===== src/rtl/pcie_cfg_ctrl.sv =====
// Interrupt arbiter, completion tracker and turnoff gate sitting on the PCIe core cfg_* interface.
// Latency: irq_req -> cfg_interrupt 2 cycles when idle; cfg_interrupt_rdy -> irq_ack 1 cycle.
// Backpressure: cfg_interrupt is held with a stable vector until cfg_interrupt_rdy; requests stay latched meanwhile.
module pcie_cfg_ctrl #(
  parameter int NCHAN           = 8,
  parameter int MAX_OUTSTANDING = 32,
  parameter int HOLDOFF         = 2,
  localparam int CW = $clog2(MAX_OUTSTANDING + 1),
  localparam int IW = (NCHAN > 1) ? $clog2(NCHAN) : 1,
  localparam int GW = $clog2(HOLDOFF + 1)
) (
  input  logic             clock,
  input  logic             reset,
  input  logic [NCHAN-1:0] irq_req,
  output logic [NCHAN-1:0] irq_ack,
  output logic             cfg_interrupt,
  input  logic             cfg_interrupt_rdy,
  output logic [7:0]       cfg_interrupt_di,
  input  logic             cfg_interrupt_msienable,
  input  logic [2:0]       cfg_interrupt_mmenable,
  input  logic             np_req,
  input  logic             cpl_done,
  input  logic             cfg_to_turnoff,
  output logic             cfg_turnoff_ok,
  output logic             cfg_trn_pending,
  output logic [CW-1:0]    outstanding,
  output logic [1:0]       err_flags
);

  typedef enum logic [1:0] {IDLE, REQ, GAP} irq_state_t;
  typedef enum logic {RUN, ACKED} to_state_t;

  irq_state_t       state, state_d;
  to_state_t        to_state, to_state_d;
  logic [NCHAN-1:0] pend, clr;
  logic [IW-1:0]    ptr, ptr_d, chan, chan_d, grant;
  logic [GW-1:0]    gap, gap_d;
  logic             int_d;
  logic [7:0]       di_d, mask;
  logic [CW-1:0]    cnt_d;
  logic [1:0]       err_d;
  logic             ok_d;
  logic [IW:0]      slot;

  // Sticky request latch; a new request in the clearing cycle keeps the bit set.
  always_ff @(posedge clock or posedge reset) begin
    if (reset) pend <= '0;
    else       pend <= (pend & ~clr) | irq_req;
  end

  // Round-robin pick: first pending channel at or after the pointer, wrapping.
  always_comb begin
    grant = '0;
    slot  = '0;
    for (int k = NCHAN - 1; k >= 0; k--) begin
      slot = {1'b0, ptr} + (IW+1)'(k);
      if (slot >= (IW+1)'(NCHAN)) slot = slot - (IW+1)'(NCHAN);
      if (pend[slot[IW-1:0]]) grant = slot[IW-1:0];
    end
  end

  // Vector mask from the number of MSI vectors the host allocated.
  always_comb begin
    mask = 8'((9'd1 << cfg_interrupt_mmenable) - 9'd1);
  end

  // Interrupt FSM next-state and registered-output values.
  always_comb begin
    state_d = state;
    chan_d  = chan;
    di_d    = cfg_interrupt_di;
    int_d   = cfg_interrupt;
    ptr_d   = ptr;
    gap_d   = gap;
    clr     = '0;
    case (state)
      IDLE: begin
        int_d = 1'b0;
        if ((pend != '0) && cfg_interrupt_msienable && !cfg_to_turnoff) begin
          state_d = REQ;
          chan_d  = grant;
          di_d    = 8'(grant) & mask;
          int_d   = 1'b1;
        end
      end
      REQ: begin
        // Held until accepted even if MSI is disabled or turnoff arrives meanwhile.
        int_d = 1'b1;
        if (cfg_interrupt_rdy) begin
          int_d      = 1'b0;
          clr[chan]  = 1'b1;
          ptr_d      = (chan == IW'(NCHAN - 1)) ? '0 : chan + IW'(1);
          gap_d      = '0;
          state_d    = GAP;
        end
      end
      GAP: begin
        int_d = 1'b0;
        if (gap == GW'(HOLDOFF - 1)) state_d = IDLE;
        else                         gap_d   = gap + GW'(1);
      end
      default: begin
        state_d = IDLE;
        int_d   = 1'b0;
      end
    endcase
  end

  // Interrupt FSM state and handshake registers.
  always_ff @(posedge clock or posedge reset) begin
    if (reset) begin
      state            <= IDLE;
      chan             <= '0;
      ptr              <= '0;
      gap              <= '0;
      cfg_interrupt    <= 1'b0;
      cfg_interrupt_di <= '0;
      irq_ack          <= '0;
    end else begin
      state            <= state_d;
      chan             <= chan_d;
      ptr              <= ptr_d;
      gap              <= gap_d;
      cfg_interrupt    <= int_d;
      cfg_interrupt_di <= di_d;
      irq_ack          <= clr;
    end
  end

  // Outstanding-completion count with saturation/underflow error capture.
  always_comb begin
    cnt_d = outstanding;
    err_d = err_flags;
    case ({np_req, cpl_done})
      2'b10: begin
        if (outstanding == CW'(MAX_OUTSTANDING)) err_d[1] = 1'b1;
        else                                     cnt_d    = outstanding + CW'(1);
      end
      2'b01: begin
        if (outstanding == '0) err_d[0] = 1'b1;
        else                   cnt_d    = outstanding - CW'(1);
      end
      default: cnt_d = outstanding;
    endcase
  end

  // Counter, pending flag and sticky errors update together.
  always_ff @(posedge clock or posedge reset) begin
    if (reset) begin
      outstanding     <= '0;
      cfg_trn_pending <= 1'b0;
      err_flags       <= '0;
    end else begin
      outstanding     <= cnt_d;
      cfg_trn_pending <= (cnt_d != '0);
      err_flags       <= err_d;
    end
  end

  // Turnoff FSM: acknowledge once per turnoff request, only when fully quiet.
  always_comb begin
    to_state_d = to_state;
    ok_d       = 1'b0;
    case (to_state)
      RUN: begin
        if (cfg_to_turnoff && (outstanding == '0) && (state == IDLE) && !np_req) begin
          ok_d       = 1'b1;
          to_state_d = ACKED;
        end
      end
      ACKED: begin
        if (!cfg_to_turnoff) to_state_d = RUN;
      end
      default: to_state_d = RUN;
    endcase
  end

  // Turnoff state and acknowledge pulse register.
  always_ff @(posedge clock or posedge reset) begin
    if (reset) begin
      to_state       <= RUN;
      cfg_turnoff_ok <= 1'b0;
    end else begin
      to_state       <= to_state_d;
      cfg_turnoff_ok <= ok_d;
    end
  end

endmodule

===== config.mk =====
export PLATFORM = asap7
export DESIGN_NAME = pcie_cfg_ctrl
export DESIGN_NICKNAME = d
export VERILOG_FILES = /design/src/rtl/pcie_cfg_ctrl.sv
export SDC_FILE = /design/constraint.sdc
export NUM_CORES = 1
export LEC_CHECK = 0
export BUFFER_PORTS_ARGS = -buffer_cell BUFx4_ASAP7_75t_R
export CORE_ASPECT_RATIO = 2
export CORE_MARGIN = 1.5
export CORE_UTILIZATION = 55
export CORNER = TC
export CTS_CLUSTER_DIAMETER = 30
export DETAILED_ROUTE_END_ITERATION = 16
export GPL_TIMING_DRIVEN = 0
export HOLD_SLACK_MARGIN = 10.0
export PLACE_DENSITY_LB_ADDON = 0.25
export SLEW_MARGIN = 20
export SYNTH_ARGS = -nofsm -noshare
export SYNTH_HDL_FRONTEND = slang
export SYNTH_SLANG_ARGS = --single-unit

===== constraint.sdc =====
# times in ps, capacitances in fF
create_clock -name clock -period 940 [get_ports clock]
set_input_delay 47 -clock clock [delete_from_list [all_inputs] [get_ports clock]]
set_output_delay 47 -clock clock [all_outputs]
set_load 5 [all_outputs]

===== asap7_excerpts/config.mk =====
# From asap7/config.mk (excerpt)
# The design's config.mk overrides what is set with ?=.
export DONT_USE_CELLS          = *x1p*_ASAP7* *xp*_ASAP7*
export DONT_USE_CELLS          += SDF* ICG*
export MIN_ROUTING_LAYER       ?= M2
export MIN_CLK_ROUTING_LAYER   ?= M4
export MAX_ROUTING_LAYER       ?= M7

===== asap7_excerpts/tech.lef =====
# From asap7/lef/asap7_tech_1x_201209.lef (excerpt)
LAYER M2
  TYPE ROUTING ;
  DIRECTION HORIZONTAL ;
  WIDTH 0.018 ;
  PITCH 0.045 0.036 ;
END M2
LAYER M3
  TYPE ROUTING ;
  DIRECTION VERTICAL ;
  PITCH 0.036 ;
  WIDTH 0.018 ;
END M3
LAYER M4
  TYPE ROUTING ;
  DIRECTION HORIZONTAL ;
  PITCH 0.048 ;
  WIDTH 0.024 ;
END M4
LAYER M5
  TYPE ROUTING ;
  DIRECTION VERTICAL ;
  PITCH 0.048 ;
  WIDTH 0.024 ;
END M5
LAYER M6
  TYPE ROUTING ;
  DIRECTION HORIZONTAL ;
  PITCH 0.064 ;
  WIDTH 0.032 ;
END M6
LAYER M7
  TYPE ROUTING ;
  DIRECTION VERTICAL ;
  PITCH 0.064 ;
  WIDTH 0.032 ;
  TYPE ROUTING ;
  DIRECTION VERTICAL ;
END M7
# From asap7/lef/asap7sc7p5t_28_R_1x_220121a.lef (excerpt)
SITE asap7sc7p5t
  CLASS CORE ;
  SIZE 0.054 BY 0.270 ;
END asap7sc7p5t

===== asap7_excerpts/setRC.tcl =====
# From asap7/setRC.tcl (excerpt)
# Resistance in kohm and capacitance in fF, per um of wire. Final timing uses extracted values instead.
set_layer_rc -layer M2 -resistance 4.62311E-02 -capacitance 1.84542E-01
set_layer_rc -layer M3 -resistance 3.63251E-02 -capacitance 1.53955E-01
set_layer_rc -layer M4 -resistance 2.03083E-02 -capacitance 1.89434E-01
set_layer_rc -layer M5 -resistance 1.93005E-02 -capacitance 1.71593E-01
set_layer_rc -layer M6 -resistance 1.18619E-02 -capacitance 1.76146E-01
set_layer_rc -layer M7 -resistance 1.25311E-02 -capacitance 1.47030E-01
set_wire_rc -signal -resistance 3.23151E-02 -capacitance 1.73323E-01
set_wire_rc -clock -resistance 5.13971E-02 -capacitance 1.44549E-01

===== asap7_excerpts/cells.lib =====
/* Excerpt of the cell library that the flow read, with its values unchanged. Cells: for some kinds
   of gate, the type with the most total area after synthesis (run 1). It also covers part of the
   worst setup path after layout (run 1). Delay tables are given for some arcs of that path. Of an
   arc's conditions, only those that set its delay on the path are kept. The other tables are
   samples, cut to their first index points. All files have the units and conditions of the first.
   Everything else is left out. */
/* asap7/lib/NLDM/asap7sc7p5t_INVBUF_RVT_TT_nldm_220122.lib.gz */
library (asap7sc7p5t_INVBUF_RVT_TT_nldm_211120) {
  delay_model : table_lookup;
  capacitive_load_unit (1,ff);
  leakage_power_unit : "1pW";
  time_unit : "1ps";
  voltage_unit : "1V";
  nom_temperature : 25;
  nom_voltage : 0.7;
  operating_conditions (PVT_0P7V_25C) {
    process : 1;
    temperature : 25;
    voltage : 0.7;
  }
  power_lut_template (power_template_7x7_x1) {
    variable_1 : input_transition_time;
    variable_2 : total_output_net_capacitance;
  }
  cell (INVx1_ASAP7_75t_R) {
    area : 0.04374;
    leakage_power () {
      value : 51.1588;
    }
    pin (Y) {
      direction : output;
      function : "!A";
      internal_power () {
        related_pin : "A";
        rise_power (power_template_7x7_x1) {
          index_1 ("5, 10, 20");
          index_2 ("0.72, 1.44");
          values ( \
            "0.121576, 0.124757", \
            "0.116237, 0.119238", \
            "0.114365, 0.116262" \
          );
        }
      }
    }
    pin (A) {
      direction : input;
      capacitance : 0.619928;
      rise_capacitance : 0.619928;
      fall_capacitance : 0.619647;
    }
  }
}
/* asap7/lib/NLDM/asap7sc7p5t_OA_RVT_TT_nldm_211120.lib.gz */
library (asap7sc7p5t_OA_RVT_TT_nldm_211120) {
  lu_table_template (delay_template_7x7_x1) {
    variable_1 : input_net_transition;
    variable_2 : total_output_net_capacitance;
  }
  cell (OA211x2_ASAP7_75t_R) {
    area : 0.11664;
    pin (Y) {
      direction : output;
      function : "(A1 * B * C) + (A2 * B * C)";
      timing () {
        related_pin : "C";
        timing_sense : positive_unate;
        timing_type : combinational;
        when : "(A1 * A2 * B)";
        cell_fall (delay_template_7x7_x1) {
          index_1 ("5, 10, 20, 40, 80, 160, 320");
          index_2 ("1.44, 2.88, 5.76, 11.52, 23.04, 46.08, 92.16");
          values ( \
            "37.0058, 41.0607, 47.5157, 58.1901, 77.7215, 115.512, 190.652", \
            "38.6479, 42.7264, 49.1665, 59.8445, 79.4002, 117.215, 192.336", \
            "42.104, 46.1781, 52.5883, 63.3702, 82.926, 120.724, 195.861", \
            "49.774, 53.8421, 60.2916, 71.0875, 90.6308, 128.458, 203.58", \
            "64.0913, 68.2256, 74.6866, 85.4773, 104.973, 142.811, 217.838", \
            "86.499, 91.0953, 98.195, 109.334, 129.061, 166.855, 241.953", \
            "118.42, 123.889, 131.769, 143.737, 163.894, 201.632, 276.585" \
          );
        }
      }
    }
    pin (A1) {
      direction : input;
      capacitance : 0.488092;
      rise_capacitance : 0.483123;
      fall_capacitance : 0.488092;
    }
    pin (A2) {
      direction : input;
      capacitance : 0.516908;
      rise_capacitance : 0.516651;
      fall_capacitance : 0.516908;
    }
    pin (B) {
      direction : input;
      capacitance : 0.393812;
      rise_capacitance : 0.393812;
      fall_capacitance : 0.387549;
    }
    pin (C) {
      direction : input;
      capacitance : 0.404454;
      rise_capacitance : 0.404454;
      fall_capacitance : 0.395856;
    }
  }
}
/* asap7/lib/NLDM/asap7sc7p5t_SEQ_RVT_TT_nldm_220123.lib */
library (asap7sc7p5t_SEQ_RVT_TT_nldm_220123) {
  power_lut_template (passive_power_template_7x1) {
    variable_1 : input_transition_time;
  }
  cell (DFFASRHQNx1_ASAP7_75t_R) {
    area : 0.37908;
    leakage_power () {
      value : 288.555;
    }
    pin (QN) {
      direction : output;
      function : "IQN";
    }
    pin (CLK) {
      direction : input;
      capacitance : 0.462899;
      rise_capacitance : 0.462899;
      fall_capacitance : 0.461096;
      internal_power () {
        when : "(!D * !RESETN * !SETN * !QN)";
        rise_power (passive_power_template_7x1) {
          index_1 ("5, 10, 20");
          values ( \
            "0.267014, 0.264108, 0.259228" \
          );
        }
      }
    }
    pin (D) {
      direction : input;
      capacitance : 0.561679;
      rise_capacitance : 0.561679;
      fall_capacitance : 0.558755;
    }
    pin (RESETN) {
      direction : input;
      capacitance : 0.73979;
      rise_capacitance : 0.73979;
      fall_capacitance : 0.737324;
    }
    pin (SETN) {
      direction : input;
      capacitance : 1.07945;
      rise_capacitance : 1.07724;
      fall_capacitance : 1.07945;
    }
    ff (IQN,IQNN) {
      clear : "!SETN";
      clocked_on : "CLK";
      next_state : "!D";
      preset : "!RESETN";
    }
  }
}
/* asap7/lib/NLDM/asap7sc7p5t_SIMPLE_RVT_TT_nldm_211120.lib.gz */
library (asap7sc7p5t_SIMPLE_RVT_TT_nldm_211120) {
  lu_table_template (delay_template_7x7_x1) {
    variable_1 : input_net_transition;
    variable_2 : total_output_net_capacitance;
  }
  cell (NAND2x1_ASAP7_75t_R) {
    area : 0.08748;
    leakage_power () {
      value : 91.2355;
    }
    pin (Y) {
      direction : output;
      function : "(!A) + (!B)";
    }
    pin (A) {
      direction : input;
      capacitance : 0.990183;
      rise_capacitance : 0.990183;
      fall_capacitance : 0.953971;
    }
    pin (B) {
      direction : input;
      capacitance : 0.990331;
      rise_capacitance : 0.988843;
      fall_capacitance : 0.990331;
    }
  }
  cell (NAND3x1_ASAP7_75t_R) {
    area : 0.16038;
    pin (Y) {
      direction : output;
      function : "(!A) + (!B) + (!C)";
      timing () {
        related_pin : "C";
        timing_sense : negative_unate;
        timing_type : combinational;
        cell_rise (delay_template_7x7_x1) {
          index_1 ("5, 10, 20, 40, 80, 160, 320");
          index_2 ("0.72, 1.44, 2.88, 5.76, 11.52, 23.04, 46.08");
          values ( \
            "14.3308, 17.3499, 23.2327, 34.827, 57.7719, 103.452, 194.66", \
            "15.9856, 19.0814, 24.9986, 36.5961, 59.5413, 105.156, 196.358", \
            "19.6811, 22.6392, 28.6298, 40.2917, 63.1723, 108.762, 199.952", \
            "26.6235, 30.1082, 36.1532, 47.869, 70.7125, 116.105, 207.285", \
            "36.7988, 41.532, 49.5741, 63.0494, 86.2338, 131.619, 222.094", \
            "51.4997, 57.6009, 69.02, 86.9376, 115.85, 161.586, 252.405", \
            "73.8388, 82.1923, 96.8506, 121.216, 160.537, 220.187, 313.753" \
          );
        }
      }
    }
    pin (A) {
      direction : input;
      capacitance : 1.29358;
      rise_capacitance : 1.29249;
      fall_capacitance : 1.29358;
    }
    pin (B) {
      direction : input;
      capacitance : 1.26033;
      rise_capacitance : 1.26033;
      fall_capacitance : 1.20717;
    }
    pin (C) {
      direction : input;
      capacitance : 1.208;
      rise_capacitance : 1.208;
      fall_capacitance : 1.14982;
    }
  }
  cell (OR4x1_ASAP7_75t_R) {
    area : 0.10206;
    pin (Y) {
      direction : output;
      function : "(A) + (B) + (C) + (D)";
      timing () {
        related_pin : "D";
        timing_sense : positive_unate;
        timing_type : combinational;
        cell_fall (delay_template_7x7_x1) {
          index_1 ("5, 10, 20, 40, 80, 160, 320");
          index_2 ("0.72, 1.44, 2.88, 5.76, 11.52, 23.04, 46.08");
          values ( \
            "36.674, 40.7448, 47.3437, 58.3922, 78.1093, 115.792, 190.54", \
            "37.6846, 41.7428, 48.3407, 59.393, 79.099, 116.809, 191.546", \
            "39.549, 43.6281, 50.2253, 61.2706, 80.98, 118.685, 193.412", \
            "42.9612, 47.0284, 53.5922, 64.6341, 84.3385, 122.039, 196.768", \
            "47.8582, 52.0525, 58.8766, 70.0989, 89.9795, 127.712, 202.461", \
            "54.7942, 59.236, 66.3184, 77.8726, 98.0583, 136.125, 210.858", \
            "65.7483, 70.5089, 78.165, 90.1969, 110.737, 148.931, 224.166" \
          );
        }
      }
    }
    pin (A) {
      direction : input;
      capacitance : 0.596175;
      rise_capacitance : 0.596175;
      fall_capacitance : 0.592498;
    }
    pin (B) {
      direction : input;
      capacitance : 0.551855;
      rise_capacitance : 0.541074;
      fall_capacitance : 0.551855;
    }
    pin (C) {
      direction : input;
      capacitance : 0.547777;
      rise_capacitance : 0.537029;
      fall_capacitance : 0.547777;
    }
    pin (D) {
      direction : input;
      capacitance : 0.567232;
      rise_capacitance : 0.554792;
      fall_capacitance : 0.567232;
    }
  }
}

-- Word level (Yosys, flattened, before mapping)
Cells that the tools add are included.
- equality and inequality tests: 11
- $mul: 0
- shifts and indexed selects: 1
- muxes and demuxes: 54
- add/sub/neg operators: 20
- reductions and logical operators: 19
- divide/modulo/power cells: 0
- bitwise logic cells: 5
- $lt $le $gt $ge: 18
- operator list (cell ; count):
    3-bit two-way mux ; 17
    3-bit by 4-bit less-than comparator with 1-bit output, second input constant ; 9
    4-bit greater-or-equal comparator, second input constant ; 7
    1-bit binary-select mux with 3-bit select ; 8
    3-bit by 1-bit subtractor with 3-bit output, second input constant ; 8
    3-bit by 3-bit adder with 4-bit output, second input constant ; 4
    8-bit two-way mux ; 2
    1-bit two-way mux ; 14
    6-bit two-way mux ; 2
    6-bit one-hot mux with 2 select lines ; 1
    2-bit two-way mux ; 5
    3-bit by 2-bit adder with 4-bit output, second input constant ; 2
    3-bit by 8-bit AND with 8-bit output ; 1
    8-bit AND ; 1
    2-bit != test, second input constant ; 4
    8-bit inverter ; 1
    8-bit bitwise OR ; 1
    2-bit AND reduction ; 4
    8-bit nonzero test ; 1
    1-bit by 3-bit << shifter with 8-bit output, first input constant ; 1
    8-bit by 1-bit subtractor with 8-bit output, second input constant ; 1
    6-bit by 1-bit adder with 6-bit output, second input constant ; 1
    2-bit by 1-bit equality test with 1-bit output, second input constant ; 3
    6-bit equality test, second input constant ; 1
    other kinds (20) ; 29
- bits in latches: 0
- register bits after elaboration: 46
- output and inout port bits: 27
- memory bits (read-only): 0
- bits in writable memories: 0
- memories: 0
- input port bits: 18
- logic and storage cells: 142

-- Logic depth before layout (Yosys ltp)
Gate-level depths: netlist (run 1).
- depth after elaboration: 14
- mapped depth: 10
- mapped depth without buffers: 8

-- Worst setup path after synthesis (run 1)
Ideal clock, no wire load.
- kind: register to register
- start point: register ptr[0]
- end point: register cfg_interrupt_di[1]
- path buffers: 1
- clock period less this slack: 354.3 ps
- required time: 918.5 ps
- cell stages (with the launch flop): 9
- data arrival time: 332.8 ps
- setup slack: 585.7 ps
- setup time: 21.5 ps
- cell sequence: DFFASRHQNx1 BUFx4 OA211x2 OR3x1 AO221x1 OR4x1 OA21x2 NAND3x1 AO32x2
- word-level cells in the longest chain between the ends: 14
- elaborated cells between the ends (all ways): 56
- classes of those cells: 15 x add/sub; 8 x order compare; 32 x mux; 1 x bitwise
- ends and longest elaborated chain (element ; RTL line ; text):
    start: declaration ; 36 ; logic [IW-1:0] ptr, ptr_d, chan, chan_d, grant;
    start signal: assignment ; 122 ; ptr <= ptr_d;
    3-bit by 3-bit adder with 4-bit output ; 56 ; slot = {1'b0, ptr} + (IW+1)'(k);
    4-bit greater-or-equal comparator or 3-bit by 1-bit subtractor with 3-bit output (tied branches) ; 57 ; if (slot >= (IW+1)'(NCHAN)) slot = slot - (IW+1)'(NCHAN);
    3-bit two-way mux ; 57 ;
    1-bit binary-select mux with 3-bit select ; 58 ; if (pend[slot[IW-1:0]]) grant = slot[IW-1:0];
    1-bit two-way mux (implied by the code) ; 58 ;
    3-bit two-way mux (7 in series) ; 58 ;
    3-bit two-way mux (*) ; 58 ;
    3-bit by 8-bit AND with 8-bit output (*) ; 82 ; di_d = 8'(grant) & mask;
    end signal: assignment ; 125 ; cfg_interrupt_di <= di_d;
    end: declaration ; 18 ; output logic [7:0] cfg_interrupt_di,
Every way passes the cells marked *; elsewhere a longest branch is shown, timed or not. The select of a mux whose other input is x is not followed.
A chain may end at the register's enable or synchronous reset.

-- Worst setup path after layout (run 1)
Ends and elaborated chain as after synthesis.

-- The excerpt's cells in the synthesized netlist (run 1)
- instances and area (cell type ; count ; total area (µm²)):
    DFFASRHQNx1 ; 41 ; 15.542
    INVx1 ; 55 ; 2.406
    NAND2x1 ; 27 ; 2.362
    OA211x2 ; 19 ; 2.216
    OR4x1 ; 7 ; 0.714
    NAND3x1 ; 1 ; 0.160
    other types (33) ; 172 ; 17.860
    total ; 322 ; 41.261

-- Slew, load and delay along the final worst setup path (run 1)
With extracted wires. A load is pins plus wire; the timer also models wire resistance, so a delay can differ from the table's value at that load.
- kind: register to register
- launch clock arrival: 56.3 ps
- arcs (cell type ; timing arc ; transitions ; wire delay to the input (ps) ; slew at the input (ps) ; load capacitance (fF) ; cell delay (ps)):
    DFFASRHQNx1 ; CLK->QN ; rise->fall ; 0.0 ; 24.0 ; 4.72 ; 81.5
    BUFx4 ; A->Y ; fall->fall ; 1.1 ; 53.4 ; 9.62 ; 49.6
    OA211x2 ; C->Y ; fall->fall ; 1.1 ; 27.8 ; 2.30 ; 47.5
    OR3x1 ; B->Y ; fall->fall ; 0.2 ; 18.5 ; 2.78 ; 39.6
    AO221x1 ; B2->Y ; fall->fall ; 0.2 ; 26.3 ; 2.78 ; 42.3
    OR4x1 ; D->Y ; fall->fall ; 0.6 ; 26.7 ; 0.73 ; 40.7
    OA21x2 ; B->Y ; fall->fall ; 0.1 ; 14.2 ; 1.24 ; 19.8
    NAND3x1 ; C->Y ; fall->rise ; 0.1 ; 10.5 ; 1.52 ; 19.5
    AO32x2 ; A1->Y ; rise->rise ; 0.2 ; 25.5 ; 0.68 ; 31.3
- data arrival time: 431.5 ps
- required time: 982.5 ps
- setup slack: 551.0 ps

==> flow_metrics.tcl, run 1 <==
set metrics [dict create \
    outcome "finished clean" \
    syn_area_um2 41.3 \
    fin_setup_tns_ps 0 \
    p_leak_nw 37.3 \
    drc 0 \
    synth_seq_cells 41 \
    powerDensity_nw_per_um2 6680 \
    crit_path_start_kind "flip-flop" \
    fillCellCount 392 \
    hold_class "primary input to flip-flop" \
    synth_comb_area_leader "compound AO/OA/AOI/OAI gates" \
    synth-compound-area-share_pct 25.9 \
    arrival_ps 432 \
    async_reset_ff_share_pct 100 \
    wl_um 843 \
    core_um2 72.5 \
    path_clk_slew_ps 24 \
    cts_post_setup_buffers_inserted 0 \
    critPathMaxFanout 10 \
    grt_start_max_net_pins 27 \
    synth_cell_type_count 39 \
    start_util_pct 56.9 \
    drtPass1Iterations 2 \
    drive_gt1_share_pct 34.1 \
    final_common_cell "INVx1" \
    rsz0062_at_grt "false" \
    synth_cells 322 \
    hpwl_um 725 \
    synthSimpleGateAreaFrac_pct 21.3 \
    gp_congestion 0.565 \
    synth_fa_ha_area_share_pct 0 \
    clock-root-buffer "BUFx4" \
    fp-row-count 44 \
    post_synth.cell_area_avg_um2 0.128 \
    endpoint_kind "flip-flop" \
    track_usage_pct 7.54 \
    numCtsBuffers 5 \
    ff_latch_area_um2 15.5 \
    drt.antenna.violating_nets 0 \
    vias 3101 \
    fin_nets 433 \
    drt_iter0_markers 31 \
    ir_worst_vdd_uv 1320 \
    synthFlopType "DFFASRHQNx1" \
    grt.overflow.total 0 \
    clk_latency_ps 57 \
    vias_per_cell 6.15 \
    cts.repair.resized 0 \
    ctsHoldBuffers 1 \
    worstPathRequired_ps 982 \
    whs_ps 12.3 \
    io_pins 45 \
    final_cell_area_um2 51.1 \
    tightest_slew_ps 74.9 \
    fp.dieW_um 9.12 \
    finalMaxSlewViolations 0 \
    crit_type "flip-flop to flip-flop" \
    multi_input_area_um2 20.9 \
    cts_buffer_depth 2 \
    ys_seq_area_share_pct 37.7 \
    hold_violations 0 \
    cts.sinks 41 \
    diodes 0 \
    max_freq_mhz 2570 \
    maxSlewHeadroom_pct 76.6 \
    r2r_setup_slack_ps 551 \
    grt_pass1_wl_um 1350 \
    area_growth_pct 23.7 \
    setup_viol 0 \
    final_cell_mix "INVx1, BUFx4, DFFASRHQNx1, TIEHIx1, NAND2x1" \
    synthXorXnorAreaFrac_pct 3.53 \
    ctsHtreeMaxLevel 2 \
    yosys_warnings 1 \
    placed_cell_area_um2 50.1 \
    grt_pass1_vias 3014 \
    period_needed_ps 389 \
    portBuffers 39 \
    wl_per_cell_um 1.67 \
    cts_tree "done" \
    skew_ps 3.71 \
    finalCritPeriodShare_pct 41.4 \
    maxCapViolCount 0 \
    dieArea_um2 139 \
    die_h_um 15.2 \
]
kinds of logic after synthesis:
kind of cell | Yosys count
buf+inv | 79
compound gates | 95
flops | 41
xor+xnor | 9
other cells | 2
simple gates | 96
per-layer routing:
metal | track usage [%] | vias up | share of wire, % | routed length, um
M5 | 3.25 | 0 | 5.1 | 43
M3 | 20.1 | 150 | 63 | 528
M6 | 0 | 0 | 0 | 0
M2 | 10.8 | 1688 | 26 | 217
M7 | 0 | - | 0 | 0
M1 | - | 1218 | - | -
M4 | 1.71 | 45 | 6.3 | 53
metrics by stage:
step | setup WS, ps | std cells | utilization (%) | power, mW
2_1_floorplan | 586 | 366 | - | 0.274
3_3_place_gp | 552 | 493 | 68.6 | 0.307
3_5_place_dp | 550 | 494 | 69.1 | 0.310
4_1_cts | 549 | 503 | 70.3 | 0.340
5_1_grt | 541 | 504 | 70.4 | 0.353
6_report | 551 | 504 | 70.4 | 0.341
worst max-delay path, stage by stage (launching register included):
cell and delay, ps:
DFFASRHQNx1 82, BUFx4 50, OA211x2 47, OR3x1 40, AO221x1 42, OR4x1 41
OA21x2 20, NAND3x1 20, AO32x2 31
worst paths after layout:
path                       depth (start not counted)    startpoint             endpoint
setup / recovery                                   8        ptr[0]  cfg_interrupt_di[1]
hold / removal                                     3    irq_req[4]              pend[4]
setup reg to reg                                   8        ptr[0]  cfg_interrupt_di[1]
hold reg to reg                                    1  err_flags[1]         err_flags[1]
max in group asynchronous                          4         reset             state[0]
min in group asynchronous                          3         reset         err_flags[1]
cells in the mapped netlist, drive strengths merged (4+ instances only):
library cell	instances	area, um^2
INV	56	2.48
DFFASRHQN	41	15.5
NAND2	27	2.36
AO21	23	2.03
BUF	23	2.22
OA211	19	2.22
OA21	18	1.84
OR3	17	1.49
OAI21	16	1.87
AND2	10	0.875
AND3	9	0.787
NOR2	8	0.700
OR2	8	0.729
XNOR2	8	1.30
OR4	7	0.714
AND4	6	0.612
AOI21	5	0.583
OAI22	4	0.583
final cells by class:
type	count	share of cell area, %
clock buffer	6	1.34
multi-input combinational	200	41.0
timing repair buffer	42	8.71
inverter	56	4.88
buffer	23	4.34
tie	46	3.94
sequential	41	30.4
clock inverter	2	0.314
tap	88	5.03
power breakdown:
part           total (mW)  internal, mW  switching, mW
combinational       0.240         0.112          0.128
clock              0.0311        0.0141         0.0169
sequential         0.0701        0.0610        0.00906
total               0.341         0.187          0.154
sequential cells by signal (all words and copies together), names as in the netlist:
register / flops
irq_ack: 8
pend: 8
outstanding: 6
cfg_interrupt_di: 3
chan: 3
ptr: 3
err_flags: 2
gap: 2
state: 2
cfg_interrupt: 1
cfg_trn_pending: 1
cfg_turnoff_ok: 1
to_state: 1
(Power assumes the default switching activity.)
==> inputs of run 2 (changes only) <==
Settings changed: CORE_UTILIZATION 55 to 53.
Clock period 940 ps to 347 ps, I/O delays scaled along.
==> run 2 against run 1 <==
Effect of this change: the run now ends with setup timing unresolved; die area increased by 2.8%; power rose to 2.8 times the previous value; critical endpoint is now chan[1]; clock skew fell by 0.54 ps; critical path type unchanged; fmax increased by 5.4%; wire length rose by 5.5%; global-route usage up 0.37 points; largest cell class unchanged; register-to-register slack lost 570 ps; combinational power grew to 2.9 times the previous value.
==> flow_metrics.tcl, run 2 (synthesis results as in run 1) <==
set metrics [dict create \
    portBuffers 39 \
    hpwl_um 728 \
    area_growth_pct 30.5 \
    worstSetupEndpoint "chan[1]" \
    pre_cts_ws_ps -32.5 \
    grt.overflow.total 0 \
    tightest_slew_ps 89.5 \
    final_cell_mix "INVx1, BUFx4, DFFASRHQNx1, TIEHIx1, BUFx2" \
    period_needed_ps 369 \
    hold_class "primary input to flip-flop" \
    p_leak_nw 40.5 \
    r2r_setup_slack_ps -22 \
    gp_congestion 0.574 \
    fin_cells 540 \
    drc 0 \
    vias 3286 \
    drt_iter0_markers 43 \
    violations "setup timing" \
    p_total_uw 971 \
    worstPathRequired_ps 388 \
    clk_latency_ps 56 \
    dieArea_um2 143 \
    grt_pass1_vias 3245 \
    fin_nets 469 \
    endpoint_kind "flip-flop" \
    outcome "complete, but fails checks" \
    wl_um 889 \
    setup_viol 5 \
    die_h_um 15.5 \
    fp.dieW_um 9.24 \
    worstReg2RegEnd "chan[1]" \
    dp.cells 496 \
    track_usage_pct 7.91 \
    finalMaxSlewViolations 0 \
    powerDensity_nw_per_um2 18000 \
    drtPass1Iterations 3 \
    vias_per_cell 6.09 \
    wl_per_cell_um 1.65 \
    setup_ws_ps -22.2 \
    skew_ps 3.16 \
    final_common_cell "INVx1" \
    hold_violations 0 \
    path_clk_slew_ps 22 \
    critPathMaxFanout 10 \
    cts_tree "done" \
    crit_path_start_kind "flip-flop" \
    fp-row-count 45 \
    whs_ps 13.8 \
    diodes 0 \
    arrival_ps 411 \
    maxCapViolCount 0 \
    rsz0062_at_grt "true" \
    start_util_pct 54.7 \
    drt.antenna.violating_nets 0 \
    cts_buffer_depth 2 \
    ir_worst_vdd_uv 4140 \
    cts.sinks 41 \
    io_pins 45 \
    max_freq_mhz 2710 \
    drive_gt1_share_pct 39.6 \
    finalCritPeriodShare_pct 106 \
    numCtsBuffers 5 \
    clock-root-buffer "BUFx4" \
    crit_type "flip-flop to flip-flop" \
    maxSlewHeadroom_pct 72.0 \
    ctsHtreeMaxLevel 2 \
    r2r.worst_path.cells 8 \
    grt_pass1_wl_um 1480 \
    r2r-start "ptr[0]" \
    grt_start_max_net_pins 24 \
    core_um2 75.5 \
    startpoint "ptr[0]" \
    reg.largest.list "irq_ack: 8 flops, pend: 8 flops, outstanding: 6 flops" \
]
==> run 2: layer usage <==
| metal | track usage, % | routed length, um | vias up |
|---|---|---|---|
| M4 | 1.78 | 49 | 49 |
| M2 | 12.1 | 241 | 1774 |
| M7 | 0 | 0 | - |
| M5 | 3.98 | 52 | 0 |
| M1 | - | - | 1287 |
| M3 | 19.7 | 545 | 176 |
| M6 | 0 | 0 | 0 |
==> run 2: worst max-delay path: stages (launching register included) <==
cell         delay (ps)
DFFASRHQNx1          84
BUFx6f               35
OA211x2              45
OR3x1                36
AO221x1              41
OR4x1                40
OA21x2               20
NAND3x1              19
AO32x2               30
==> run 2: timing repair <==
| action | CTS | global route |
|---|---|---|
| pin swaps | 15 | 7 |
| endpoints found under the hold margin | 33 | 0 |
| setup buffers | 10 | 2 |
| gates resized for setup | 4 | 0 |
| setup endpoints to repair | 6 | 6 |
| hold buffers | 26 | 0 |
==> run 2: cell type report <==
class | count | area [um^2]
Fill cell | 398 | 21.6
Multi-Input combinational cell | 200 | 21.0
Sequential cell | 41 | 15.5
Timing Repair Buffer | 78 | 7.19
Tap cell | 90 | 2.62
Inverter | 56 | 2.49
Buffer | 23 | 2.32
Tie cell | 46 | 2.01
Clock buffer | 6 | 0.714
==> run 2: where the power goes <==
part           switching [mW]  total [mW]  internal, mW
clock                  0.0417      0.0799        0.0382
sequential             0.0252       0.191         0.165
combinational           0.358       0.700         0.342
total                   0.425       0.971         0.546
==> run 2: through the flow <==
stage / utilization [%] / TNS (ps) / cell area [um^2]
after floorplan: - / 0 / 43.2
after global placement: 66.0 / -83.4 / 49.8
after detailed placement: 66.4 / -93.5 / 50.1
after CTS: 71.1 / -35.9 / 53.7
after global routing: 71.4 / -110 / 53.9
final: 71.4 / -51.4 / 53.9
==> run 2: worst min path at each step <==
stage / depth (start not counted) / slack, ps / start / to
after floorplan: 2 / 20 / irq_req[0] / pend[0]
after global placement: 3 / 46 / irq_req[6] / pend[6]
after detailed placement: 3 / 46 / irq_req[6] / pend[6]
after CTS: 4 / 11 / np_req / cfg_turnoff_ok
after global routing: 4 / 13 / np_req / cfg_turnoff_ok
final: 4 / 14 / np_req / cfg_turnoff_ok
==> inputs of run 3 (changes only) <==
Settings changed: GPL_TIMING_DRIVEN 0 to default, SETUP_SLACK_MARGIN from default to 5.0, SLEW_MARGIN 20 to 10.
==> run 3 against run 2 <==
Effect of this change: the run still ends with setup timing unresolved; non-clock buffer count fell by 15; critical endpoint unchanged; die area is the same; design area fell by 2.4%; combinational power down 5.6%; cell count decreased by 2.4%; clock-buffer cell count grew 2; utilization decreased by 1.7 points; wire length up 1.6%; worst hold slack improved by 2.8 ps; largest power group unchanged.
==> flow_metrics.tcl, run 3 (synthesis results as in run 1) <==
set metrics [dict create \
    gp_congestion 0.572 \
    core_um2 75.5 \
    p_total_uw 961 \
    p_switching_uw 423 \
    hpwl_um 741 \
    grt_start_max_net_pins 42 \
    path_clk_slew_ps 25 \
    violations "setup timing" \
    cpMostUsedCell "OR3x1" \
    arrival_ps 391 \
    diodes 0 \
    period_needed_ps 350 \
    powerDensity_nw_per_um2 18300 \
    power.internal_uw 538 \
    r2r.worst_path.cells 9 \
    multi_input_area_um2 21.0 \
    die_h_um 15.5 \
    reg.largest.list "irq_ack: 8 flops, pend: 8 flops, outstanding: 6 flops" \
    dieArea_um2 143 \
    whs_path_depth 4 \
    ir_worst_vdd_uv 4580 \
    crit_type "flip-flop to flip-flop" \
    cts.sinks 41 \
    final_common_cell "INVx1" \
    worst-path-stages 9 \
    max_freq_mhz 2860 \
    cts_tree "done" \
    outcome "complete, but fails checks" \
    drt_iter0_markers 90 \
    clock-root-buffer "BUFx4" \
    slowest_stage "DFFASRHQNx1" \
    fillCellCount 411 \
    final_cell_mix "INVx1, BUFx4, DFFASRHQNx1, TIEHIx1" \
    hold_class "primary input to flip-flop" \
    vias_per_cell 6.13 \
    portBuffers 39 \
    tightest_slew_ps 119 \
    drive_gt1_share_pct 37.3 \
    drtPass1Iterations 4 \
    setup_viol 2 \
    numCtsBuffers 5 \
    combPwrFrac_pct 68.8 \
    finalMaxSlewViolations 0 \
    p_leak_nw 38.5 \
    cp_top_family "compound AO/OA/AOI/OAI gates" \
    fp.dieW_um 9.24 \
    grt_pass1_vias 3109 \
    maxCapViolCount 0 \
    drt.antenna.violating_nets 0 \
    wl_um 903 \
    ff_latch_area_um2 15.5 \
    wl_per_cell_um 1.71 \
    vias 3232 \
    skew_ps 3.68 \
    critPathMaxStageDelay_ps 62 \
    clk_latency_ps 57 \
    maxSlewHeadroom_pct 62.9 \
    endpoint_kind "flip-flop" \
    drc 0 \
    switching_share_pct 44.0 \
    cts_buffer_depth 2 \
    fin_nets 454 \
    critPathMaxFanout 34 \
    crit_path_start_kind "flip-flop" \
    fp-row-count 45 \
    fin_setup_tns_ps -5.50 \
    p_seq_share_pct 21.0 \
    grt.overflow.total 0 \
    track_usage_pct 7.81 \
    worst-path-buf-inv 1 \
    rsz0062_at_grt "true" \
    clockPowerShare_pct 10.3 \
    area_growth_pct 27.4 \
    hold_violations 0 \
    path_cells "BUFx10 -> NAND2x1 -> OA211x2 -> OR3x1 -> AO221x1 -> OR3x1 -> AO21x1 -> NAND3x1 -> AO32x2" \
    start_util_pct 54.7 \
    setup_ws_ps -2.75 \
    io_pins 45 \
    finalCritPeriodShare_pct 101 \
    grt_pass1_wl_um 1440 \
    worstPathRequired_ps 389 \
    ctsHtreeMaxLevel 2 \
]
## run 3: changes by cell type in the layout (fill, tap and decap cells not counted), sizes merged
cell	previous run	this run
BUF	107	94
## run 3: worst paths after layout
path / startpoint / to / slack (ps)
worst min-delay path: cpl_done / err_flags[0] / 17
worst min register to register: err_flags[1] / err_flags[1] / 55
min in group asynchronous: reset / err_flags[0] / 23
max in group asynchronous: reset / irq_ack[6] / 292
worst max register to register: ptr[1] / chan[1] / -3
worst max-delay path: ptr[1] / chan[1] / -3
## run 3: cell type report
class | instances | area share [%]
Multi-Input combinational cell | 200 | 40.0
Sequential cell | 41 | 29.6
Timing Repair Buffer | 86 | 15.0
Tap cell | 90 | 4.99
Inverter | 56 | 4.72
Tie cell | 46 | 3.83
Clock buffer | 8 | 1.89
## run 3: layer usage
| metal | vias up | GRT usage [%] | wire, um |
|---|---|---|---|
| M1 | 1260 | - | - |
| M2 | 1759 | 12.3 | 235 |
| M3 | 168 | 19.6 | 561 |
| M4 | 45 | 1.66 | 57 |
| M5 | 0 | 3.53 | 49 |
| M6 | 0 | 0 | 0 |
| M7 | - | 0 | 0 |
## run 3: metrics by stage
stage	hold WS [ps]	instance area (um^2)	setup WS (ps)	std cells	util, %
detailed placement	45.9	49.6	-1.36	493	65.7
global route	14.2	52.5	-9.27	527	69.6
global placement	45.3	49.6	0.839	493	65.7
floorplan	19.7	43.2	3.72	366	-
CTS	15.2	52.5	0.266	527	69.6
finish	16.6	52.5	-2.75	527	69.6
## run 3: power groups by stage
stage          sequential (mW)  clock, mW  combinational, mW
3_5_place_dp             0.205          0              0.650
3_3_place_gp             0.204          0              0.645
5_1_grt                  0.204      0.104              0.686
4_1_cts                  0.202     0.0992              0.657
2_1_floorplan            0.190          0              0.553
6_report                 0.202     0.0986              0.661
## run 3: what timing repair did
| item | CTS | global route |
|---|---|---|
| setup buffers | 0 | 0 |
| endpoints found under the setup margin | 3 | 6 |
| hold buffers | 26 | 0 |
| endpoints found under the hold margin | 44 | 0 |
| gates resized for setup | 1 | 1 |
| pin swaps | 1 | 0 |
## run 3: worst min-delay path, stage by stage
cell and delay [ps]:
BUFx2 15, BUFx4 25, NAND2x1 21, OAI21x1 12
